This design was run with modified .lib files in place of the original ASAP7 PDK's. Gate delays, capacitances and power were changed (see the excerpt below), so these are not the results of the original ASAP7. The PDK's .lef, .gds and wire RC files are unchanged.

`config.mk`:
```
export PLATFORM = asap7
export DESIGN_NAME = ugt_threshold_monitor
export DESIGN_NICKNAME = d
export VERILOG_FILES = /design/src/rtl/ugt_threshold_monitor.sv
export SDC_FILE = /design/constraint.sdc
export NUM_CORES = 1
export LEC_CHECK = 0
export ABC_AREA = 0
export BUFFER_PORTS_ARGS = -buffer_cell BUFx3_ASAP7_75t_R
export CORE_MARGIN = 2
export CORE_UTILIZATION = 57
export CORNER = WC
export CTS_CLUSTER_DIAMETER = 20
export DETAILED_ROUTE_END_ITERATION = 10
export MAX_ROUTING_LAYER = M5
export PLACE_DENSITY = 0.84
export SYNTH_ARGS = -nofsm -noshare
export SYNTH_HDL_FRONTEND = slang
export SYNTH_SLANG_ARGS = --single-unit
export WC_NLDM_LIB_FILES = /design/modified/asap7sc7p5t_AO_RVT_SS_nldm_211120.lib /design/modified/asap7sc7p5t_INVBUF_RVT_SS_nldm_220122.lib /design/modified/asap7sc7p5t_OA_RVT_SS_nldm_211120.lib /design/modified/asap7sc7p5t_SIMPLE_RVT_SS_nldm_211120.lib /design/modified/asap7sc7p5t_SEQ_RVT_SS_nldm_220123.lib
```
`constraint.sdc`:
```
# times in ps, capacitances in fF
create_clock -name CLK -period 650 [get_ports CLK]
set_input_delay 65 -clock CLK [delete_from_list [all_inputs] [get_ports CLK]]
set_output_delay 65 -clock CLK [all_outputs]
set_load 5 [all_outputs]
```
`src/rtl/ugt_threshold_monitor.sv`:
```
// Streaming over-threshold monitor: unsigned strict compare via subtract/carry, consecutive-run counter, registered alarm.
// Optional peak tracker enabled by defining UGT_THRESHOLD_MONITOR_PEAK_EN.
module ugt_threshold_monitor #(
    parameter int WIDTH       = 8,
    parameter int COUNT_WIDTH = 4
) (
    input  logic                   CLK,
    input  logic                   ASYNCRESET,
    input  logic                   LOAD,
    input  logic [WIDTH-1:0]       THRESH,
    input  logic [COUNT_WIDTH-1:0] HOLD,
    input  logic                   VALID,
    input  logic [WIDTH-1:0]       DATA,
    output logic                   O_GT,
    output logic [COUNT_WIDTH-1:0] O_COUNT,
`ifdef UGT_THRESHOLD_MONITOR_PEAK_EN
    output logic [WIDTH-1:0]       O_PEAK,
`endif
    output logic                   O_ALARM
);

    typedef enum logic [1:0] {
        BELOW  = 2'd0,
        ARMING = 2'd1,
        ALARM  = 2'd2
    } state_t;

    state_t                 r_state;
    state_t                 w_state_nxt;
    logic [WIDTH-1:0]       r_thr;
    logic                   r_gt;
    logic [COUNT_WIDTH-1:0] r_count;
    logic [COUNT_WIDTH-1:0] w_count_nxt;
    logic [COUNT_WIDTH-1:0] w_count_sat;
    logic [COUNT_WIDTH:0]   w_count_inc;
    logic [COUNT_WIDTH-1:0] w_heff;
    logic [WIDTH:0]         w_sub;
    logic                   w_gt;

    // thr - DATA as thr + ~DATA + 1: carry-out set means thr >= DATA, so its inverse is DATA > thr.
    assign w_sub = {1'b0, r_thr} + {1'b0, ~DATA} + {{WIDTH{1'b0}}, 1'b1};
    assign w_gt  = ~w_sub[WIDTH];

    assign w_heff      = (HOLD == '0) ? COUNT_WIDTH'(1) : HOLD;
    assign w_count_inc = {1'b0, r_count} + {{COUNT_WIDTH{1'b0}}, 1'b1};
    assign w_count_sat = (&r_count) ? r_count : w_count_inc[COUNT_WIDTH-1:0];

    always_comb begin
        // NOTE: every signal gets a default before the case so no path leaves it unassigned (no latch).
        w_state_nxt = r_state;
        w_count_nxt = r_count;
        if (VALID) begin
            unique case (r_state)
                BELOW: begin
                    if (w_gt) begin
                        w_count_nxt = COUNT_WIDTH'(1);
                        w_state_nxt = (w_heff == COUNT_WIDTH'(1)) ? ALARM : ARMING;
                    end else begin
                        w_count_nxt = '0;
                    end
                end
                ARMING: begin
                    if (w_gt) begin
                        w_count_nxt = w_count_sat;
                        // Wide compare so a saturated count still reaches any heff.
                        if (w_count_inc >= {1'b0, w_heff}) w_state_nxt = ALARM;
                    end else begin
                        w_count_nxt = '0;
                        w_state_nxt = BELOW;
                    end
                end
                ALARM: begin
                    if (w_gt) begin
                        w_count_nxt = w_count_sat;
                    end else begin
                        w_count_nxt = '0;
                        w_state_nxt = BELOW;
                    end
                end
                default: begin
                    w_count_nxt = '0;
                    w_state_nxt = BELOW;
                end
            endcase
        end
    end

    always_ff @(posedge CLK or posedge ASYNCRESET) begin
        // NOTE: sequential state uses non-blocking assignments so all registers update from pre-edge values.
        if (ASYNCRESET) begin
            r_thr   <= '0;
            r_gt    <= 1'b0;
            r_count <= '0;
            r_state <= BELOW;
        end else begin
            if (LOAD) r_thr <= THRESH;
            if (VALID) r_gt <= w_gt;
            r_count <= w_count_nxt;
            r_state <= w_state_nxt;
        end
    end

`ifdef UGT_THRESHOLD_MONITOR_PEAK_EN
    logic [WIDTH-1:0] r_peak;

    always_ff @(posedge CLK or posedge ASYNCRESET) begin
        if (ASYNCRESET) begin
            r_peak <= '0;
        end else if (VALID) begin
            if (r_state != ALARM && w_state_nxt == ALARM) r_peak <= DATA;
            else if (r_state == ALARM && DATA > r_peak)   r_peak <= DATA;
        end
    end

    assign O_PEAK = r_peak;
`endif

    assign O_GT    = r_gt;
    assign O_COUNT = r_count;
    assign O_ALARM = (r_state == ALARM);

endmodule

```
`asap7_excerpts/config.mk`:
```
# Excerpt of asap7/config.mk
# The design's config.mk overrides what is set with ?=.
export DONT_USE_CELLS          = *x1p*_ASAP7* *xp*_ASAP7*
export DONT_USE_CELLS          += SDF* ICG*
export IO_PLACER_H             ?= M4
export IO_PLACER_V             ?= M5
export MIN_ROUTING_LAYER       ?= M2
export MIN_CLK_ROUTING_LAYER   ?= M4
export MAX_ROUTING_LAYER       ?= M7
```
`asap7_excerpts/tech.lef`:
```
# Excerpt of asap7/lef/asap7_tech_1x_201209.lef
LAYER M1
  TYPE ROUTING ;
  DIRECTION VERTICAL ;
  PITCH 0.036 ;
  WIDTH 0.018 ;
END M1
LAYER M2
  TYPE ROUTING ;
  DIRECTION HORIZONTAL ;
  WIDTH 0.018 ;
  PITCH 0.045 0.036 ;
END M2
LAYER M3
  TYPE ROUTING ;
  DIRECTION VERTICAL ;
  PITCH 0.036 ;
  WIDTH 0.018 ;
END M3
LAYER M4
  TYPE ROUTING ;
  DIRECTION HORIZONTAL ;
  PITCH 0.048 ;
  WIDTH 0.024 ;
END M4
LAYER M5
  TYPE ROUTING ;
  DIRECTION VERTICAL ;
  PITCH 0.048 ;
  WIDTH 0.024 ;
END M5
LAYER M6
  TYPE ROUTING ;
  DIRECTION HORIZONTAL ;
  PITCH 0.064 ;
  WIDTH 0.032 ;
END M6
LAYER M7
  TYPE ROUTING ;
  DIRECTION VERTICAL ;
  PITCH 0.064 ;
  WIDTH 0.032 ;
  TYPE ROUTING ;
  DIRECTION VERTICAL ;
END M7
# Excerpt of asap7/lef/asap7sc7p5t_28_R_1x_220121a.lef
SITE asap7sc7p5t
  CLASS CORE ;
  SIZE 0.054 BY 0.270 ;
END asap7sc7p5t
```
`asap7_excerpts/setRC.tcl`:
```
# Excerpt of asap7/setRC.tcl
# Resistance in kohm and capacitance in fF, per um of wire. Final timing uses extracted values instead.
set_layer_rc -layer M2 -resistance 4.62311E-02 -capacitance 1.84542E-01
set_layer_rc -layer M3 -resistance 3.63251E-02 -capacitance 1.53955E-01
set_layer_rc -layer M4 -resistance 2.03083E-02 -capacitance 1.89434E-01
set_layer_rc -layer M5 -resistance 1.93005E-02 -capacitance 1.71593E-01
set_layer_rc -layer M6 -resistance 1.18619E-02 -capacitance 1.76146E-01
set_layer_rc -layer M7 -resistance 1.25311E-02 -capacitance 1.47030E-01
set_wire_rc -signal -resistance 3.23151E-02 -capacitance 1.73323E-01
set_wire_rc -clock -resistance 5.13971E-02 -capacitance 1.44549E-01
```
`asap7_excerpts/modified/cells.lib`:
```
/* Modified .lib (not the original ASAP7 values) */
/* An excerpt, not the whole library; the values are the modified ones that the flow read. It holds,
   for a selection of cell families, the type with the most total area after synthesis of the first
   run. Some cells of the worst setup path after layout of the first run are included. Delay tables
   are given for some arcs of that path, cut to the rows and columns near its slews and loads.
   Further tables are examples, with their first few index points only. Units and nominal
   conditions, the same in each file, are given once. Other cells, attributes and tables are
   omitted. */
/* /design/modified/asap7sc7p5t_AO_RVT_SS_nldm_211120.lib (modified) */
library (asap7sc7p5t_AO_RVT_SS_nldm_211120) {
  delay_model : table_lookup;
  capacitive_load_unit (1,ff);
  leakage_power_unit : "1pW";
  time_unit : "1ps";
  voltage_unit : "1V";
  input_threshold_pct_fall : 50;
  input_threshold_pct_rise : 50;
  nom_voltage : 0.63;
  output_threshold_pct_fall : 50;
  output_threshold_pct_rise : 50;
  slew_lower_threshold_pct_fall : 10;
  slew_lower_threshold_pct_rise : 10;
  slew_upper_threshold_pct_fall : 90;
  slew_upper_threshold_pct_rise : 90;
  lu_table_template (delay_template_7x7_x1) {
    variable_1 : input_net_transition;
    variable_2 : total_output_net_capacitance;
  }
  cell (AO21x1_ASAP7_75t_R) {
    area : 0.08748;
    leakage_power () {
      value : 1037.12;
    }
    pin (Y) {
      direction : output;
      function : "(A1 * A2) + (B)";
      max_capacitance : 46.08;
      timing () {
        related_pin : "A2";
        timing_sense : positive_unate;
        timing_type : combinational;
        cell_rise (delay_template_7x7_x1) {
          index_1 ("10, 20");
          index_2 ("0.72, 1.44");
          values ( \
            "18.1639, 21.817", \
            "20.4571, 24.1025" \
          );
        }
      }
    }
    pin (A1) {
      direction : input;
      capacitance : 0.39617;
      rise_capacitance : 0.39617;
      fall_capacitance : 0.390436;
    }
    pin (A2) {
      direction : input;
      capacitance : 0.406754;
      rise_capacitance : 0.406571;
      fall_capacitance : 0.406754;
    }
    pin (B) {
      direction : input;
      capacitance : 0.407439;
      rise_capacitance : 0.404513;
      fall_capacitance : 0.407439;
    }
  }
}
/* /design/modified/asap7sc7p5t_INVBUF_RVT_SS_nldm_220122.lib (modified) */
library (asap7sc7p5t_INVBUF_RVT_SS_nldm_211120) {
  lu_table_template (delay_template_7x7_x1) {
    variable_1 : input_net_transition;
    variable_2 : total_output_net_capacitance;
  }
  cell (BUFx2_ASAP7_75t_R) {
    area : 0.0729;
    leakage_power () {
      value : 829.796;
    }
    pin (Y) {
      direction : output;
      function : "A";
      max_capacitance : 92.16;
      timing () {
        related_pin : "A";
        timing_sense : positive_unate;
        timing_type : combinational;
        cell_rise (delay_template_7x7_x1) {
          index_1 ("5, 10");
          index_2 ("1.44, 2.88");
          values ( \
            "17.085, 20.7934", \
            "18.4129, 22.1379" \
          );
        }
      }
    }
    pin (A) {
      direction : input;
      capacitance : 0.47611;
      rise_capacitance : 0.47611;
      fall_capacitance : 0.475992;
    }
  }
  cell (INVx1_ASAP7_75t_R) {
    area : 0.04374;
    leakage_power () {
      value : 417.223;
    }
    pin (Y) {
      direction : output;
      function : "!A";
      max_capacitance : 46.08;
      timing () {
        related_pin : "A";
        timing_sense : negative_unate;
        timing_type : combinational;
        cell_rise (delay_template_7x7_x1) {
          index_1 ("10, 20, 40, 80");
          index_2 ("0.72, 1.44, 2.88");
          values ( \
            "10.7691, 15.1111, 23.6358", \
            "13.9932, 18.4265, 26.9704", \
            "18.5543, 24.6801, 33.9533", \
            "24.5915, 33.1214, 45.9301" \
          );
        }
      }
    }
    pin (A) {
      direction : input;
      capacitance : 0.491951;
      rise_capacitance : 0.491951;
      fall_capacitance : 0.491395;
    }
  }
}
/* /design/modified/asap7sc7p5t_OA_RVT_SS_nldm_211120.lib (modified) */
library (asap7sc7p5t_OA_RVT_SS_nldm_211120) {
  lu_table_template (delay_template_7x7_x1) {
    variable_1 : input_net_transition;
    variable_2 : total_output_net_capacitance;
  }
  power_lut_template (power_template_7x7_x1) {
    variable_1 : input_transition_time;
    variable_2 : total_output_net_capacitance;
  }
  cell (OA21x2_ASAP7_75t_R) {
    area : 0.10206;
    leakage_power () {
      value : 1447.49;
    }
    pin (Y) {
      direction : output;
      function : "(A1 * B) + (A2 * B)";
      max_capacitance : 92.16;
      timing () {
        related_pin : "A1";
        timing_sense : positive_unate;
        timing_type : combinational;
        cell_rise (delay_template_7x7_x1) {
          index_1 ("5, 10, 20");
          index_2 ("1.44, 2.88, 5.76");
          values ( \
            "25.6677, 30.5996, 39.2076", \
            "26.9691, 31.9078, 40.5186", \
            "29.9036, 34.8187, 43.4361" \
          );
        }
      }
      internal_power () {
        related_pin : "B";
        when : "(!A1 * A2)";
        rise_power (power_template_7x7_x1) {
          index_1 ("5, 10");
          index_2 ("1.44, 2.88, 5.76");
          values ( \
            "0.126642, 0.132205, 0.137388", \
            "0.12487, 0.130237, 0.13551" \
          );
        }
      }
    }
    pin (A1) {
      direction : input;
      capacitance : 0.369364;
      rise_capacitance : 0.365998;
      fall_capacitance : 0.369364;
    }
    pin (A2) {
      direction : input;
      capacitance : 0.390905;
      rise_capacitance : 0.390905;
      fall_capacitance : 0.390344;
    }
    pin (B) {
      direction : input;
      capacitance : 0.382758;
      rise_capacitance : 0.382758;
      fall_capacitance : 0.378394;
    }
  }
}
/* /design/modified/asap7sc7p5t_SIMPLE_RVT_SS_nldm_211120.lib (modified) */
library (asap7sc7p5t_SIMPLE_RVT_SS_nldm_211120) {
  lu_table_template (delay_template_7x7_x1) {
    variable_1 : input_net_transition;
    variable_2 : total_output_net_capacitance;
  }
  power_lut_template (power_template_7x7_x1) {
    variable_1 : input_transition_time;
    variable_2 : total_output_net_capacitance;
  }
  cell (AND2x2_ASAP7_75t_R) {
    area : 0.08748;
    leakage_power () {
      value : 1739.01;
    }
    pin (Y) {
      direction : output;
      function : "(A * B)";
      max_capacitance : 92.16;
    }
    pin (A) {
      direction : input;
      capacitance : 0.313247;
      rise_capacitance : 0.313247;
      fall_capacitance : 0.306008;
    }
    pin (B) {
      direction : input;
      capacitance : 0.343272;
      rise_capacitance : 0.342922;
      fall_capacitance : 0.343272;
    }
  }
  cell (AND3x1_ASAP7_75t_R) {
    area : 0.08748;
    pin (Y) {
      direction : output;
      function : "(A * B * C)";
      max_capacitance : 46.08;
      timing () {
        related_pin : "C";
        timing_sense : positive_unate;
        timing_type : combinational;
        cell_rise (delay_template_7x7_x1) {
          index_1 ("10, 20");
          index_2 ("0.72, 1.44");
          values ( \
            "29.3655, 34.2603", \
            "31.0905, 35.9627" \
          );
        }
      }
    }
    pin (A) {
      direction : input;
      capacitance : 0.384068;
      rise_capacitance : 0.382932;
      fall_capacitance : 0.384068;
    }
    pin (B) {
      direction : input;
      capacitance : 0.357793;
      rise_capacitance : 0.357793;
      fall_capacitance : 0.351389;
    }
    pin (C) {
      direction : input;
      capacitance : 0.35724;
      rise_capacitance : 0.35724;
      fall_capacitance : 0.349598;
    }
  }
  cell (FAx1_ASAP7_75t_R) {
    area : 0.20412;
    pin (CON) {
      direction : output;
      function : "(!A * !B) + (!A * !CI) + (!B * !CI)";
      max_capacitance : 46.08;
    }
    pin (SN) {
      direction : output;
      function : "(A * B * !CI) + (A * !B * CI) + (!A * B * CI) + (!A * !B * !CI)";
      max_capacitance : 46.08;
      timing () {
        related_pin : "CI";
        timing_sense : non_unate;
        timing_type : combinational;
        cell_fall (delay_template_7x7_x1) {
          index_1 ("20, 40");
          index_2 ("0.72, 1.44");
          values ( \
            "68.7555, 94.0155", \
            "75.1155, 100.218" \
          );
        }
      }
    }
    pin (A) {
      direction : input;
      capacitance : 1.31151;
      rise_capacitance : 1.31151;
      fall_capacitance : 1.30893;
    }
    pin (B) {
      direction : input;
      capacitance : 1.43502;
      rise_capacitance : 1.43423;
      fall_capacitance : 1.43502;
    }
    pin (CI) {
      direction : input;
      capacitance : 1.08896;
      rise_capacitance : 1.08537;
      fall_capacitance : 1.08896;
    }
  }
  cell (MAJx2_ASAP7_75t_R) {
    area : 0.13122;
    leakage_power () {
      value : 1479.86;
    }
    pin (Y) {
      direction : output;
      function : "(A * B) + (A * C) + (B * C)";
      max_capacitance : 92.16;
    }
    pin (A) {
      direction : input;
      capacitance : 0.433586;
      rise_capacitance : 0.433363;
      fall_capacitance : 0.433586;
    }
    pin (B) {
      direction : input;
      capacitance : 0.816059;
      rise_capacitance : 0.809507;
      fall_capacitance : 0.816059;
    }
    pin (C) {
      direction : input;
      capacitance : 0.688444;
      rise_capacitance : 0.688444;
      fall_capacitance : 0.687113;
    }
  }
  cell (NAND2x1_ASAP7_75t_R) {
    area : 0.08748;
    leakage_power () {
      value : 683.333;
    }
    pin (Y) {
      direction : output;
      function : "(!A) + (!B)";
      max_capacitance : 46.08;
      timing () {
        related_pin : "A";
        timing_sense : negative_unate;
        timing_type : combinational;
        cell_rise (delay_template_7x7_x1) {
          index_1 ("5, 10, 20");
          index_2 ("0.72, 1.44, 2.88");
          values ( \
            "13.2847, 17.497, 25.7443", \
            "14.7439, 18.9924, 27.2739", \
            "17.8835, 22.1063, 30.3881" \
          );
        }
      }
      internal_power () {
        related_pin : "B";
        rise_power (power_template_7x7_x1) {
          index_1 ("5, 10, 20");
          index_2 ("0.72, 1.44");
          values ( \
            "0.142447, 0.146903", \
            "0.136597, 0.142176", \
            "0.132054, 0.135063" \
          );
        }
      }
    }
    pin (A) {
      direction : input;
      capacitance : 0.869405;
      rise_capacitance : 0.869405;
      fall_capacitance : 0.838875;
    }
    pin (B) {
      direction : input;
      capacitance : 0.868977;
      rise_capacitance : 0.868891;
      fall_capacitance : 0.868977;
    }
  }
  cell (NOR2x1_ASAP7_75t_R) {
    area : 0.08748;
    leakage_power () {
      value : 973.822;
    }
    pin (Y) {
      direction : output;
      function : "(!A * !B)";
      max_capacitance : 46.08;
      timing () {
        related_pin : "A";
        timing_sense : negative_unate;
        timing_type : combinational;
        cell_rise (delay_template_7x7_x1) {
          index_1 ("5, 10");
          index_2 ("0.72, 1.44, 2.88");
          values ( \
            "10.8769, 14.5039, 21.6789", \
            "12.1499, 15.8039, 23.0084" \
          );
        }
      }
    }
    pin (A) {
      direction : input;
      capacitance : 0.714556;
      rise_capacitance : 0.69395;
      fall_capacitance : 0.714556;
    }
    pin (B) {
      direction : input;
      capacitance : 0.726297;
      rise_capacitance : 0.726297;
      fall_capacitance : 0.724988;
    }
  }
  cell (OR3x1_ASAP7_75t_R) {
    area : 0.08748;
    leakage_power () {
      value : 877.27;
    }
    pin (Y) {
      direction : output;
      function : "(A) + (B) + (C)";
      max_capacitance : 46.08;
      timing () {
        related_pin : "A";
        timing_sense : positive_unate;
        timing_type : combinational;
        cell_fall (delay_template_7x7_x1) {
          index_1 ("80, 160");
          index_2 ("1.44, 2.88");
          values ( \
            "50.0299, 57.2292", \
            "60.2185, 67.6211" \
          );
        }
      }
    }
    pin (A) {
      direction : input;
      capacitance : 0.384425;
      rise_capacitance : 0.384425;
      fall_capacitance : 0.383907;
    }
    pin (B) {
      direction : input;
      capacitance : 0.357632;
      rise_capacitance : 0.353016;
      fall_capacitance : 0.357632;
    }
    pin (C) {
      direction : input;
      capacitance : 0.357997;
      rise_capacitance : 0.351743;
      fall_capacitance : 0.357997;
    }
  }
  cell (TIEHIx1_ASAP7_75t_R) {
    area : 0.04374;
    leakage_power () {
      value : 0.665827;
    }
    pin (H) {
      direction : output;
      function : "1";
    }
  }
  cell (XNOR2x1_ASAP7_75t_R) {
    area : 0.17496;
    leakage_power () {
      value : 1395.92;
    }
    pin (Y) {
      direction : output;
      function : "(A * B) + (!A * !B)";
      max_capacitance : 46.08;
      timing () {
        related_pin : "A";
        timing_sense : positive_unate;
        timing_type : combinational;
        when : "B";
        cell_rise (delay_template_7x7_x1) {
          index_1 ("5, 10");
          index_2 ("0.72, 1.44, 2.88");
          values ( \
            "29.3387, 32.8737, 38.668", \
            "30.83, 34.283, 40.2895" \
          );
        }
      }
    }
    pin (A) {
      direction : input;
      capacitance : 1.1702;
      rise_capacitance : 1.16017;
      fall_capacitance : 1.1702;
    }
    pin (B) {
      direction : input;
      capacitance : 1.17761;
      rise_capacitance : 1.17277;
      fall_capacitance : 1.17761;
    }
  }
}
/* /design/modified/asap7sc7p5t_SEQ_RVT_SS_nldm_220123.lib (modified) */
library (asap7sc7p5t_SEQ_RVT_SS_nldm_220123) {
  lu_table_template (delay_template_7x7) {
    variable_1 : input_net_transition;
    variable_2 : total_output_net_capacitance;
  }
  power_lut_template (passive_power_template_7x1) {
    variable_1 : input_transition_time;
  }
  cell (DFFASRHQNx1_ASAP7_75t_R) {
    area : 0.37908;
    leakage_power () {
      value : 2002.19;
    }
    pin (QN) {
      direction : output;
      function : "IQN";
      max_capacitance : 46.08;
      timing () {
        related_pin : "CLK";
        timing_sense : non_unate;
        timing_type : rising_edge;
        cell_fall (delay_template_7x7) {
          index_1 ("10, 20, 40");
          index_2 ("5.76, 11.52, 23.04");
          values ( \
            "130.075, 163.758, 223.592", \
            "133.877, 167.54, 227.442", \
            "140.984, 174.683, 234.565" \
          );
        }
      }
    }
    pin (CLK) {
      direction : input;
      capacitance : 0.290768;
      rise_capacitance : 0.290768;
      fall_capacitance : 0.290375;
      internal_power () {
        when : "(!D * !RESETN * !SETN * !QN)";
        rise_power (passive_power_template_7x1) {
          index_1 ("5, 10, 20");
          values ( \
            "0.167692, 0.16645, 0.164483" \
          );
        }
      }
    }
    pin (D) {
      direction : input;
      capacitance : 0.353633;
      rise_capacitance : 0.353633;
      fall_capacitance : 0.349534;
    }
    pin (RESETN) {
      direction : input;
      capacitance : 0.471697;
      rise_capacitance : 0.471697;
      fall_capacitance : 0.469714;
    }
    pin (SETN) {
      direction : input;
      capacitance : 0.687695;
      rise_capacitance : 0.687695;
      fall_capacitance : 0.687353;
    }
    ff (IQN,IQNN) {
      clear : "!SETN";
      clocked_on : "CLK";
      next_state : "!D";
      preset : "!RESETN";
    }
  }
}
```
(results with the modified .lib)
# ---- Use of the excerpt's cells after synthesis of the first run
# lib_cell n total_area_um2
set synth_cell_usage {}
lappend synth_cell_usage {DFFASRHQNx1 15 5.686}
lappend synth_cell_usage {OA21x2 13 1.327}
lappend synth_cell_usage {NAND2x1 11 0.962}
lappend synth_cell_usage {BUFx2 13 0.948}
lappend synth_cell_usage {INVx1 17 0.744}
lappend synth_cell_usage {AO21x1 8 0.700}
lappend synth_cell_usage {AND2x2 7 0.612}
lappend synth_cell_usage {OR3x1 4 0.350}
lappend synth_cell_usage {XNOR2x1 2 0.350}
lappend synth_cell_usage {MAJx2 2 0.262}
lappend synth_cell_usage {NOR2x1 3 0.262}
lappend synth_cell_usage {FAx1 1 0.204}
lappend synth_cell_usage {AND3x1 2 0.175}
lappend synth_cell_usage {TIEHIx1 1 0.044}
lappend synth_cell_usage {{types not in the excerpt (14)} 31 3.893}
lappend synth_cell_usage {{all cells} 130 16.519}

# ---- Cell delays on the worst setup path of the routed design of the first run
# Extracted parasitics: loads include the wires, and delays are computed at the effective capacitance, not at the whole load.
dict set report layout_launch {
  kind {register -> register}
  launch_clk_at_ps 40.4
}
# lib_cell arc edges wire_delay_in_ps input_transition_ps fanout load_fF arc_delay_ps t_out_ps
set layout_arcs {}
lappend layout_arcs {DFFASRHQNx1 {CLK to QN} {rise to fall} 0.0 25.0 9 5.79 135.6 175.9}
lappend layout_arcs {OR3x1 {A to Y} {fall to fall} 0.5 91.6 4 1.88 53.7 230.1}
lappend layout_arcs {INVx1 {A to Y} {fall to rise} 0.1 25.5 2 1.62 21.2 251.4}
lappend layout_arcs {FAx1 {CI to SN} {rise to fall} 0.1 27.6 1 0.54 64.8 316.3}
lappend layout_arcs {INVx1 {A to Y} {fall to rise} 0.0 40.1 1 0.58 17.4 333.7}
lappend layout_arcs {AND2x2 {A to Y} {rise to rise} 0.1 19.6 2 1.45 26.7 360.5}
lappend layout_arcs {AND3x1 {C to Y} {rise to rise} 0.2 15.6 1 0.52 29.0 389.7}
lappend layout_arcs {AO21x1 {A2 to Y} {rise to rise} 0.0 14.3 1 0.61 18.6 408.3}
lappend layout_arcs {AO221x1 {B2 to Y} {rise to rise} 0.1 10.9 1 0.53 23.3 431.7}
dict set report layout_path_end {
  arrival_time_ps 431.7
  t_required_ps 660.8
  setup_slack_ps 229.1
}

(results with the modified .lib)
==> results of run 1 <==
## synthesized netlist by cell type
library cell	instances	area, µm²
OA22x2	3	0.437
AOI22x1	1	0.146
BUFx3	2	0.175
NAND2x1	11	0.962
OR2x2	3	0.262
MAJx2	2	0.262
AO21x1	8	0.700
OA221x2	1	0.233
OR4x1	2	0.204
INVx1	17	0.744
OAI21x1	2	0.233
AO32x1	2	0.233
TIEHIx1	1	0.0437
NOR2x1	3	0.262
DFFASRHQNx1	15	5.69
BUFx2	13	0.948
OA211x2	5	0.583
XNOR2x1	2	0.350
OR3x1	4	0.350
AND2x4	1	0.146
AND2x2	7	0.612
FAx1	1	0.204
BUFx6f	3	0.437
AOI21x1	1	0.117
OA21x2	13	1.33
AO221x1	2	0.292
AND3x1	2	0.175
AO22x1	3	0.394
## sequential cells by signal, summed over array words and instances (netlist names)
name     flops
r_thr        8
O_GT         1
O_COUNT      4
r_state      2
## power by group
group	internal [µW]	switching, µW
Combinational	17.4	18.0
Sequential	18.8	5.50
Clock	5.01	5.55
Total	41.2	29.0
## final cells by class
| class | instances | share of cell area (%) |
|---|---|---|
| Tie cell | 15 | 3.36 |
| Multi-Input combinational cell | 79 | 43.4 |
| Timing Repair Buffer | 29 | 13.0 |
| Sequential cell | 15 | 29.1 |
| Inverter | 17 | 3.80 |
| Tap cell | 38 | 5.67 |
| Clock buffer | 4 | 1.72 |
## cell families (layout without fill, tap and decap cells)
group	Yosys count	after routing	synth area share, %
compound gates	41	41	28.4
buf+inv	35	50	13.9
simple gates	33	33	18.0
flops	15	15	34.4
fa+ha+maj	3	3	2.82
xor+xnor	2	2	2.12
other cells	1	15	0.265
## layer usage
layer	GRT usage [%]	part of all wire, %
M2	8.80	35
M4	2.59	11
M3	9.59	50
M5	1.36	3.4
M7	-	0
M6	-	0
## per-stage QoR
stage / total power [µW] / cell area [µm²] / hold WS (ps)
after floorplan: 57.6 / 17.1 / 66.0
after global placement: 58.7 / 19.2 / 89.4
after detailed placement: 59.7 / 19.2 / 89.6
after CTS: 70.1 / 19.6 / 40.4
after global routing: 73.3 / 19.6 / 37.7
final: 70.3 / 19.6 / 40.3
## cell usage in the layout, fill, tap and decap left out, drive strengths merged, types with 3 or more instances in the layout
| cell | Yosys | layout |
|---|---|---|
| TIEHI | 1 | 15 |
| INV | 17 | 17 |
| BUF | 18 | 33 |
| OA211 | 5 | 5 |
| AO22 | 3 | 3 |
| OR2 | 3 | 3 |
| OA22 | 3 | 3 |
| AND2 | 8 | 8 |
| DFFASRHQN | 15 | 15 |
| NAND2 | 11 | 11 |
| AO21 | 8 | 8 |
| OR3 | 4 | 4 |
| NOR2 | 3 | 3 |
| OA21 | 13 | 13 |
## worst min path at each step
stage / start / endpoint / slack, ps
after CTS: THRESH[5] / r_thr[5] / 40
final: THRESH[5] / r_thr[5] / 40
after floorplan: ASYNCRESET / O_COUNT[0] / 66
after global routing: THRESH[5] / r_thr[5] / 38
after global placement: THRESH[5] / r_thr[5] / 89
after detailed placement: THRESH[5] / r_thr[5] / 90
==> results by group, run 1 <==
Setup path
  – CP bufs+invs: 2
  – CP arrival: ~430 ps
  – Element type at the critical path start: flop
  – CP Max Fanout: 9
  – Worst Setup EP: r_state[1]
  – CP required: 661 ps
  – Crit-path most repeated cell: INVx1
  – CP cell instances: OR3x1 -> INVx1 -> FAx1 -> INVx1 -> AND2x2 -> AND3x1 -> AO21x1 -> AO221x1
  – Crit path depth: 8
  – Kind of critical path: flop to flop
  – Reg-to-Reg Start: O_COUNT[0]
  – Worst R2R Path Depth: 8
  – Crit path capture type: flop
  – Slowest stage delay, CP: 136 ps
  – Crit path max-delay family: flip-flops
  – Reg-to-Reg End: r_state[1]
  – Reg2Reg Setup Slack: between 200 and 250 ps
  – Crit-path slowest cell: DFFASRHQNx1
  – Worst setup path startpoint: O_COUNT[0]

Placed design
  – Buffers added on ports: 29
  – Final GP Congestion: 0.547
  – Worst slack, placed: 234 ps
  – Cell count after placement: 193
  – Post-DP HPWL: roughly 280 µm

Detailed routing
  – Vias/cell: 6.19
  – Post-route ant nets: 0
  – M4 routed WL: 36 µm
  – # DRC: 0
  – Wire length per cell: 1.65 µm
  – Initial DRC count: 26
  – Total wire length: 326 µm
  – Wire length on M2: 113 µm
  – M3 Wirelength: 164 µm
  – DRT Pass-1 Iters: 3
  – Vias: around 1,200

Layout
  – Diode count: 0
  – Area of the multi-input gates: 8.49 µm²
  – Area Overhead vs Synth: 18.4%
  – Final Util: between 70% and 80%
  – Register area: 5.69 µm²
  – Fin nets: between 150 and 200
  – Fillers: 140
  – Share of cells above drive strength 1: a little over two fifths
  – Finished Layout Cells: 197

Job
  – MaxCap Viol Count: 0

Power and ir drop
  – Lkg Pwr: between 0.1 and 0.15 µW
  – Worst vdd ir: 1.98 mV
  – Power density over the cells: 3600 mW/mm²

STA
  – Max Transition Viols Final: 0
  – Minimum clock period: 421 ps
  – Peak Freq: between 2000 and 2500 MHz
  – Slew @ Worst Pin: 157 ps
  – Slew HR: 51.0%
  – Worst clock skew: 3.16 ps
  – Setup violations, final: 0
  – Setup TNS: 0 ps
  – Setup ws final: 229 ps
  – Final hold viol count: 0
  – RSZ-0062 raised after global routing: false
  – Crit share post-route: 64.8%

Clock tree
  – Resize count post-CTS: 0
  – Worst-Skew Late Latency: a little over 40 ps
  – Post-CTS setup buffer count: 0
  – Clock Sinks: 15
  – Hold_buf cts: 0
  – Clock transition at path regs: 25 ps
  – CTS root buf: BUFx2
  – CTS Buf Count: 3
  – Clk buf depth: 2
  – H-tree depth: 1
  – Clock tree from TritonCTS: built

Synth
  – Syn Area/Cell: 0.127 µm²
  – Distinct cells, synth: 28
  – Register area share after synthesis: 34.4%
  – Synth Warn #: 1
  – Register bit total from synthesis: 15
  – Mapped Area: 16.5 µm²
  – Mapped Cells: 130

GRT
  – Total gr overflow: 0
  – Pin count of the biggest net entering global routing: 17
  – Total track usage: 6.00%
  – Number of global-route vias before repair: 1,190
  – First-pass GRT wire length: 529 µm

Min path
  – Worst Hold Path Cells: 2
  – Worst hold-check path type: input port to flop

Die
  – CORE AREA: 27.1 µm²
  – FP Rows: 19
  – Initial Utilization: 60.8%
  – Die height: 9.38 µm
  – Ports: 30
  – Die Area: 88.0 µm²
  – Chip width: between 9 and 10 µm

Status
  – Outcome: completed
No activity file was read; power rests on OpenSTA's default activity.
==> run 2, diff against run 1 <==
Settings changed: ABC_AREA 0 to 1, CORE_ASPECT_RATIO from default to 0.5, CORE_UTILIZATION 57 to 49, PLACE_DENSITY 0.84 to 0.77.
Clock period 650 ps to 365 ps, I/O delays scaled along.
(results with the modified .lib)
==> results by group, run 2 <==
Status
  – Outcome: completed

Setup path
  – Element type at the critical path start: flop
  – Kind of critical path: flop to flop
  – CP Max Fanout: 6
  – Crit path capture type: flop
  – CP required: roughly 380 ps
  – Reg2Reg Setup Slack: 19 ps
  – CP arrival: 359 ps
  – Worst setup path startpoint: r_thr[5]
  – Reg-to-Reg Start: r_thr[5]

STA
  – Setup violations, final: 0
  – Max Transition Viols Final: 0
  – Final hold viol count: 0
  – Crit share post-route: 94.9%
  – RSZ-0062 raised after global routing: false
  – Slew HR: 55.7%
  – Minimum clock period: 346 ps
  – Peak Freq: 2890 MHz
  – Setup TNS: 0 ps
  – Worst clock skew: 0.797 ps
  – Setup ws final: 18.6 ps
  – Slew @ Worst Pin: 142 ps

Die
  – Die Area: roughly 100 µm²
  – Chip width: 12.5 µm
  – Initial Utilization: 51.9%
  – CORE AREA: 34.1 µm²
  – Die height: 8.25 µm
  – Ports: 30
  – FP Rows: 15

Min path
  – Worst hold-check path type: input port to flop
  – Hold_sp: THRESH[0]

Clock tree
  – CTS root buf: BUFx2
  – Worst-Skew Late Latency: roughly 40 ps
  – Clk buf depth: 2
  – Clock transition at path regs: 21 ps
  – Clock tree from TritonCTS: built
  – Resize count post-CTS: 0
  – Clock Sinks: 15
  – Hold_buf cts: 0
  – CTS Buf Count: 3
  – Post-CTS setup buffer count: 0
  – H-tree depth: 1

Layout
  – Fin nets: 207
  – Max reg flops: 8
  – Most flops, register: r_thr
  – Area Overhead vs Synth: 21.5%
  – Share of cells above drive strength 1: ~28%
  – Final Cell Area: 21.5 µm²
  – Commonest non-fill, non-tap cell in the layout: BUFx3
  – Commonest cells after routing, fill and taps aside: BUFx3, NOR2x1, INVx1
  – Diode count: 0
  – Finished Layout Cells: 211

Detailed routing
  – DRT Pass-1 Iters: 3
  – Post-route ant nets: 0
  – Wire length per cell: about 1.5 µm
  – Vias/cell: about 5.6
  – Total wire length: 306 µm
  – Initial DRC count: 25
  – Vias: 1,174
  – # DRC: 0

Placed design
  – Final GP Congestion: 0.649
  – Buffers added on ports: 29
  – Dpl cell area: 21.2 µm²
  – Post-DP HPWL: 271 µm
  – Worst slack, placed: 17.8 ps
  – Cell count after placement: 207

GRT
  – Total track usage: 5.22%
  – Pin count of the biggest net entering global routing: 17
  – Number of global-route vias before repair: 1,172
  – First-pass GRT wire length: 516 µm
  – Total gr overflow: 0

Synth
  – Primary FF master, synth: DFFASRHQNx1
  – Syn Area/Cell: 0.125 µm²
  – Synth top area cells: DFFASRHQNx1, NOR2x1, AOI21x1
  – Top cell type's share of synthesized area: 32.1%
  – Fraction of the mapped netlist area in adder cells: approximately 1.2%
  – Distinct cells, synth: 22
  – Mapped Cells: 142
  – Synth top cells by count: NOR2x1, INVx1, AOI21x1, DFFASRHQNx1, BUFx2
  – Synth async-reset ratio: 100%
  – Area leader, netlist: DFFASRHQNx1
  – Mapped Area: 17.7 µm²
  – Register area share after synthesis: approximately 32%
  – Xor and xnor fraction of the mapped netlist area: less than 1%
  – Most frequent cell after synthesis: NOR2x1
  – Simple-Gate Fraction of Synth Area: 27.1%
  – Compound-Gate Fraction of Synth Area: about 28%
  – Register bit total from synthesis: 15
  – Largest family of logic cells by synthesized area: compound AO/OA/AOI/OAI gates
  – Synth Warn #: 1

Power and ir drop
  – Lkg Pwr: 0.112 µW
  – Worst vdd ir: 1.75 mV
  – Power density over the cells: 7670 mW/mm²

Job
  – MaxCap Viol Count: 0
[run 2: cell count changes after synthesis, moves of 4 or more]
cell / delta
OAI21x1: +4
NOR2x1: +23
NOR2x2: +5
OR3x1: -4
INVx1: +4
AND2x2: -6
OA211x2: -5
OA21x2: -9
AO21x1: +4
AOI21x1: +15
[run 2: worst paths after layout]
check                      cells past startpoint          to
setup / recovery                               9  O_COUNT[1]
setup reg to reg                               9  O_COUNT[1]
max in group asynchronous                      2    r_thr[7]
hold reg to reg                                2        O_GT
hold / removal                                 2    r_thr[0]
min in group asynchronous                      2  r_state[1]
[run 2: worst max-delay path, stage by stage (launching register included)]
cell,delay [ps]
DFFASRHQNx1,123
NOR2x2,21
NOR2x1,18
INVx1,15
NOR3x1,18
AOI21x1,30
AOI21x1,27
AOI21x1,33
NOR2x1,20
AOI21x1,12
[run 2: stage by stage]
stage / utilization [%] / total power [µW] / hold WS (ps)
2_1_floorplan: - / 126 / 37.5
3_3_place_gp: 62.2 / 148 / 51.8
5_1_grt: 63.1 / 174 / 1.39
4_1_cts: 63.1 / 167 / 4.25
3_5_place_dp: 62.2 / 150 / 52.0
6_report: 63.1 / 165 / 4.88
[run 2: power breakdown]
group	internal [µW]	leakage [µW]	switching [µW]
combinational	39.5	0.0924	63.7
sequential	36.4	0.0176	8.45
clock	7.38	0.00166	9.54
total	83.2	0.112	81.6
[run 2: kinds of logic (layout without fill, tap and decap cells)]
family,after synthesis,count (layout)
simple gates,46,46
compound gates,44,44
buf+inv,34,59
flops,15,15
fa+ha+maj,1,1
other cells,1,15
xor+xnor,1,1
[run 2: area by class of cell]
class	count	area [µm²]
fillers	195	12.6
well taps	30	0.875
multi-input cells	92	10.1
tie cells	15	0.656
inverters	21	0.919
repair buffers	34	2.97
clock buffers	4	0.292
flip-flops and latches	15	5.69
[run 2: routing by layer]
metal,up-vias,wire length [µm],track usage (%)
M4,16,27,2.17
M6,0,0,-
M1,505,-,-
M5,0,27,2.57
M3,48,136,7.21
M7,-,0,-
M2,605,114,7.89
==> run 3, diff against run 2 <==
Settings changed: CELL_PAD_IN_SITES_DETAIL_PLACEMENT from default to 0, CELL_PAD_IN_SITES_GLOBAL_PLACEMENT from default to 2, CORE_MARGIN 2 to 1, CORE_UTILIZATION 49 to 31, PLACE_DENSITY 0.77 to default, PLACE_DENSITY_LB_ADDON from default to 0.1.
(results with the modified .lib)
==> results by group, run 3 (synthesis gave the netlist of run 2 again) <==
Detailed routing
  – Initial DRC count: 10
  – Post-route ant nets: 0
  – DRT Pass-1 Iters: 2
  – Total wire length: 312 µm
  – Vias: 1,215
  – Vias/cell: approximately 5.4
  – Wire length per cell: about 1.4 µm
  – # DRC: 0

GRT
  – Total track usage: 6.33%
  – Pin count of the biggest net entering global routing: 17
  – First-pass GRT wire length: around 570 µm
  – Total gr overflow: 0
  – Number of global-route vias before repair: 1,277

Layout
  – Fillers: between 300 and 400
  – Share of cells above drive strength 1: 31.2%
  – Commonest non-fill, non-tap cell in the layout: BUFx3
  – Final Cell Area: 22.4 µm²
  – Max reg flops: 8
  – Diode count: 0
  – Commonest cells after routing, fill and taps aside: BUFx3, NOR2x1, INVx1
  – Area Overhead vs Synth: 26.6%
  – Final Util: 41.1%
  – Most flops, register: r_thr
  – Fin nets: 215

Power and ir drop
  – Int Pwr: 88.2 µW
  – Clock network power share: 12.7%
  – Switching Share: slightly below 50%
  – Lkg Pwr: between 0.1 and 0.15 µW
  – Sequential share of power: 26.2%
  – Combinational power share: 61.1%
  – Power density over the cells: around 7600 mW/mm²
  – Sw power: 82.6 µW
  – Worst vdd ir: roughly 2.9 mV

Clock tree
  – Post-CTS setup buffer count: 0
  – Resize count post-CTS: 0
  – Clk buf depth: 2
  – Clock Sinks: 15
  – CTS root buf: BUFx4
  – CTS Buf Count: 3
  – H-tree depth: 1
  – Clock transition at path regs: 18 ps
  – Hold_buf cts: 8
  – Worst-Skew Late Latency: 47 ps
  – Clock tree from TritonCTS: built

STA
  – Final hold viol count: 0
  – Worst clock skew: 0.859 ps
  – Crit share post-route: a little over nine tenths
  – RSZ-0062 raised after global routing: false
  – Slew HR: between 50% and 60%
  – Hold_ws: 2.71 ps
  – Max Transition Viols Final: 0
  – Minimum clock period: 346 ps
  – Setup violations, final: 0
  – Setup ws final: 19.0 ps
  – Setup TNS: 0 ps
  – Slew @ Worst Pin: 148 ps
  – Peak Freq: 2890 MHz

Setup path
  – Crit path capture type: flop
  – Reg-to-Reg Start: r_thr[5]
  – Kind of critical path: flop to flop
  – Reg2Reg Setup Slack: 19 ps
  – CP required: 382 ps
  – CP Max Fanout: 6
  – Element type at the critical path start: flop
  – Reg-to-Reg End: O_COUNT[0]
  – Worst R2R Path Depth: 9
  – CP arrival: 363 ps
  – Worst setup path startpoint: r_thr[5]

Min path
  – Worst Hold Path Cells: 2
  – Worst hold-check path type: input port to flop
  – Hold worst-path end: O_GT
  – Hold_sp: VALID

Die
  – Die Area: 93.2 µm²
  – FP Rows: 19
  – Initial Utilization: 32.5%
  – Chip width: 12.7 µm
  – Die height: 7.35 µm
  – CORE AREA: 54.6 µm²
  – Ports: 30

Placed design
  – Worst slack, placed: between 15 and 20 ps
  – Buffers added on ports: 29
  – Final GP Congestion: 0.547
  – Post-DP HPWL: 266 µm
  – Dpl cell area: 21.5 µm²

Job
  – MaxCap Viol Count: 0

Status
  – Outcome: completed
[run 3: cell count changes in the layout (fill, tap and decap cells not counted), sizes merged]
cell	delta
BUF	+8
[run 3: worst max path at each step]
stage	to	cells past startpoint
after floorplan	r_state[0]	8
after global placement	O_COUNT[0]	9
after detailed placement	O_COUNT[0]	9
after CTS	O_COUNT[0]	9
after global routing	O_COUNT[2]	9
final	O_COUNT[0]	9
[run 3: final cells by class]
type,count,area [µm²],share of cell area (%)
Clock buffer,4,0.379,1.69
Timing Repair Buffer,42,3.56,15.9
Multi-Input combinational cell,92,10.1,45.1
Tie cell,15,0.656,2.93
Sequential cell,15,5.69,25.4
Tap cell,38,1.11,4.94
Inverter,21,0.919,4.10
[run 3: power groups by stage]
stage | Sequential [µW] | Clock [µW] | Combinational (µW)
global route | 45.6 | 23.6 | 113
CTS | 45.0 | 22.6 | 106
finish | 44.8 | 21.7 | 104
floorplan | 45.7 | 0 | 80.3
detailed placement | 45.5 | 0 | 105
global placement | 45.3 | 0 | 105
[run 3: metal layers]
metal | GRT usage [%] | routed length, µm | share of wire (%) | vias up
M1 | - | - | - | 521
M5 | 1.35 | 14 | 4.5 | 0
M2 | 10.4 | 142 | 46 | 642
M3 | 9.65 | 139 | 45 | 37
M7 | - | 0 | 0 | -
M4 | 2.20 | 16 | 5.1 | 15
M6 | - | 0 | 0 | 0
[run 3: per-stage QoR]
step           cells  power [µW]
2_1_floorplan    156         126
3_3_place_gp     215         150
3_5_place_dp     215         150
4_1_cts          227         174
5_1_grt          227         182
6_report         227         171
[run 3: critical path, cell delays in order, from the launching register on]
cell	delay (ps)
DFFASRHQNx1	120
NOR2x2	21
NOR2x1	18
INVx1	15
NOR3x1	18
AOI21x1	30
AOI21x1	27
AOI21x1	34
NOR2x1	19
AOI21x1	12
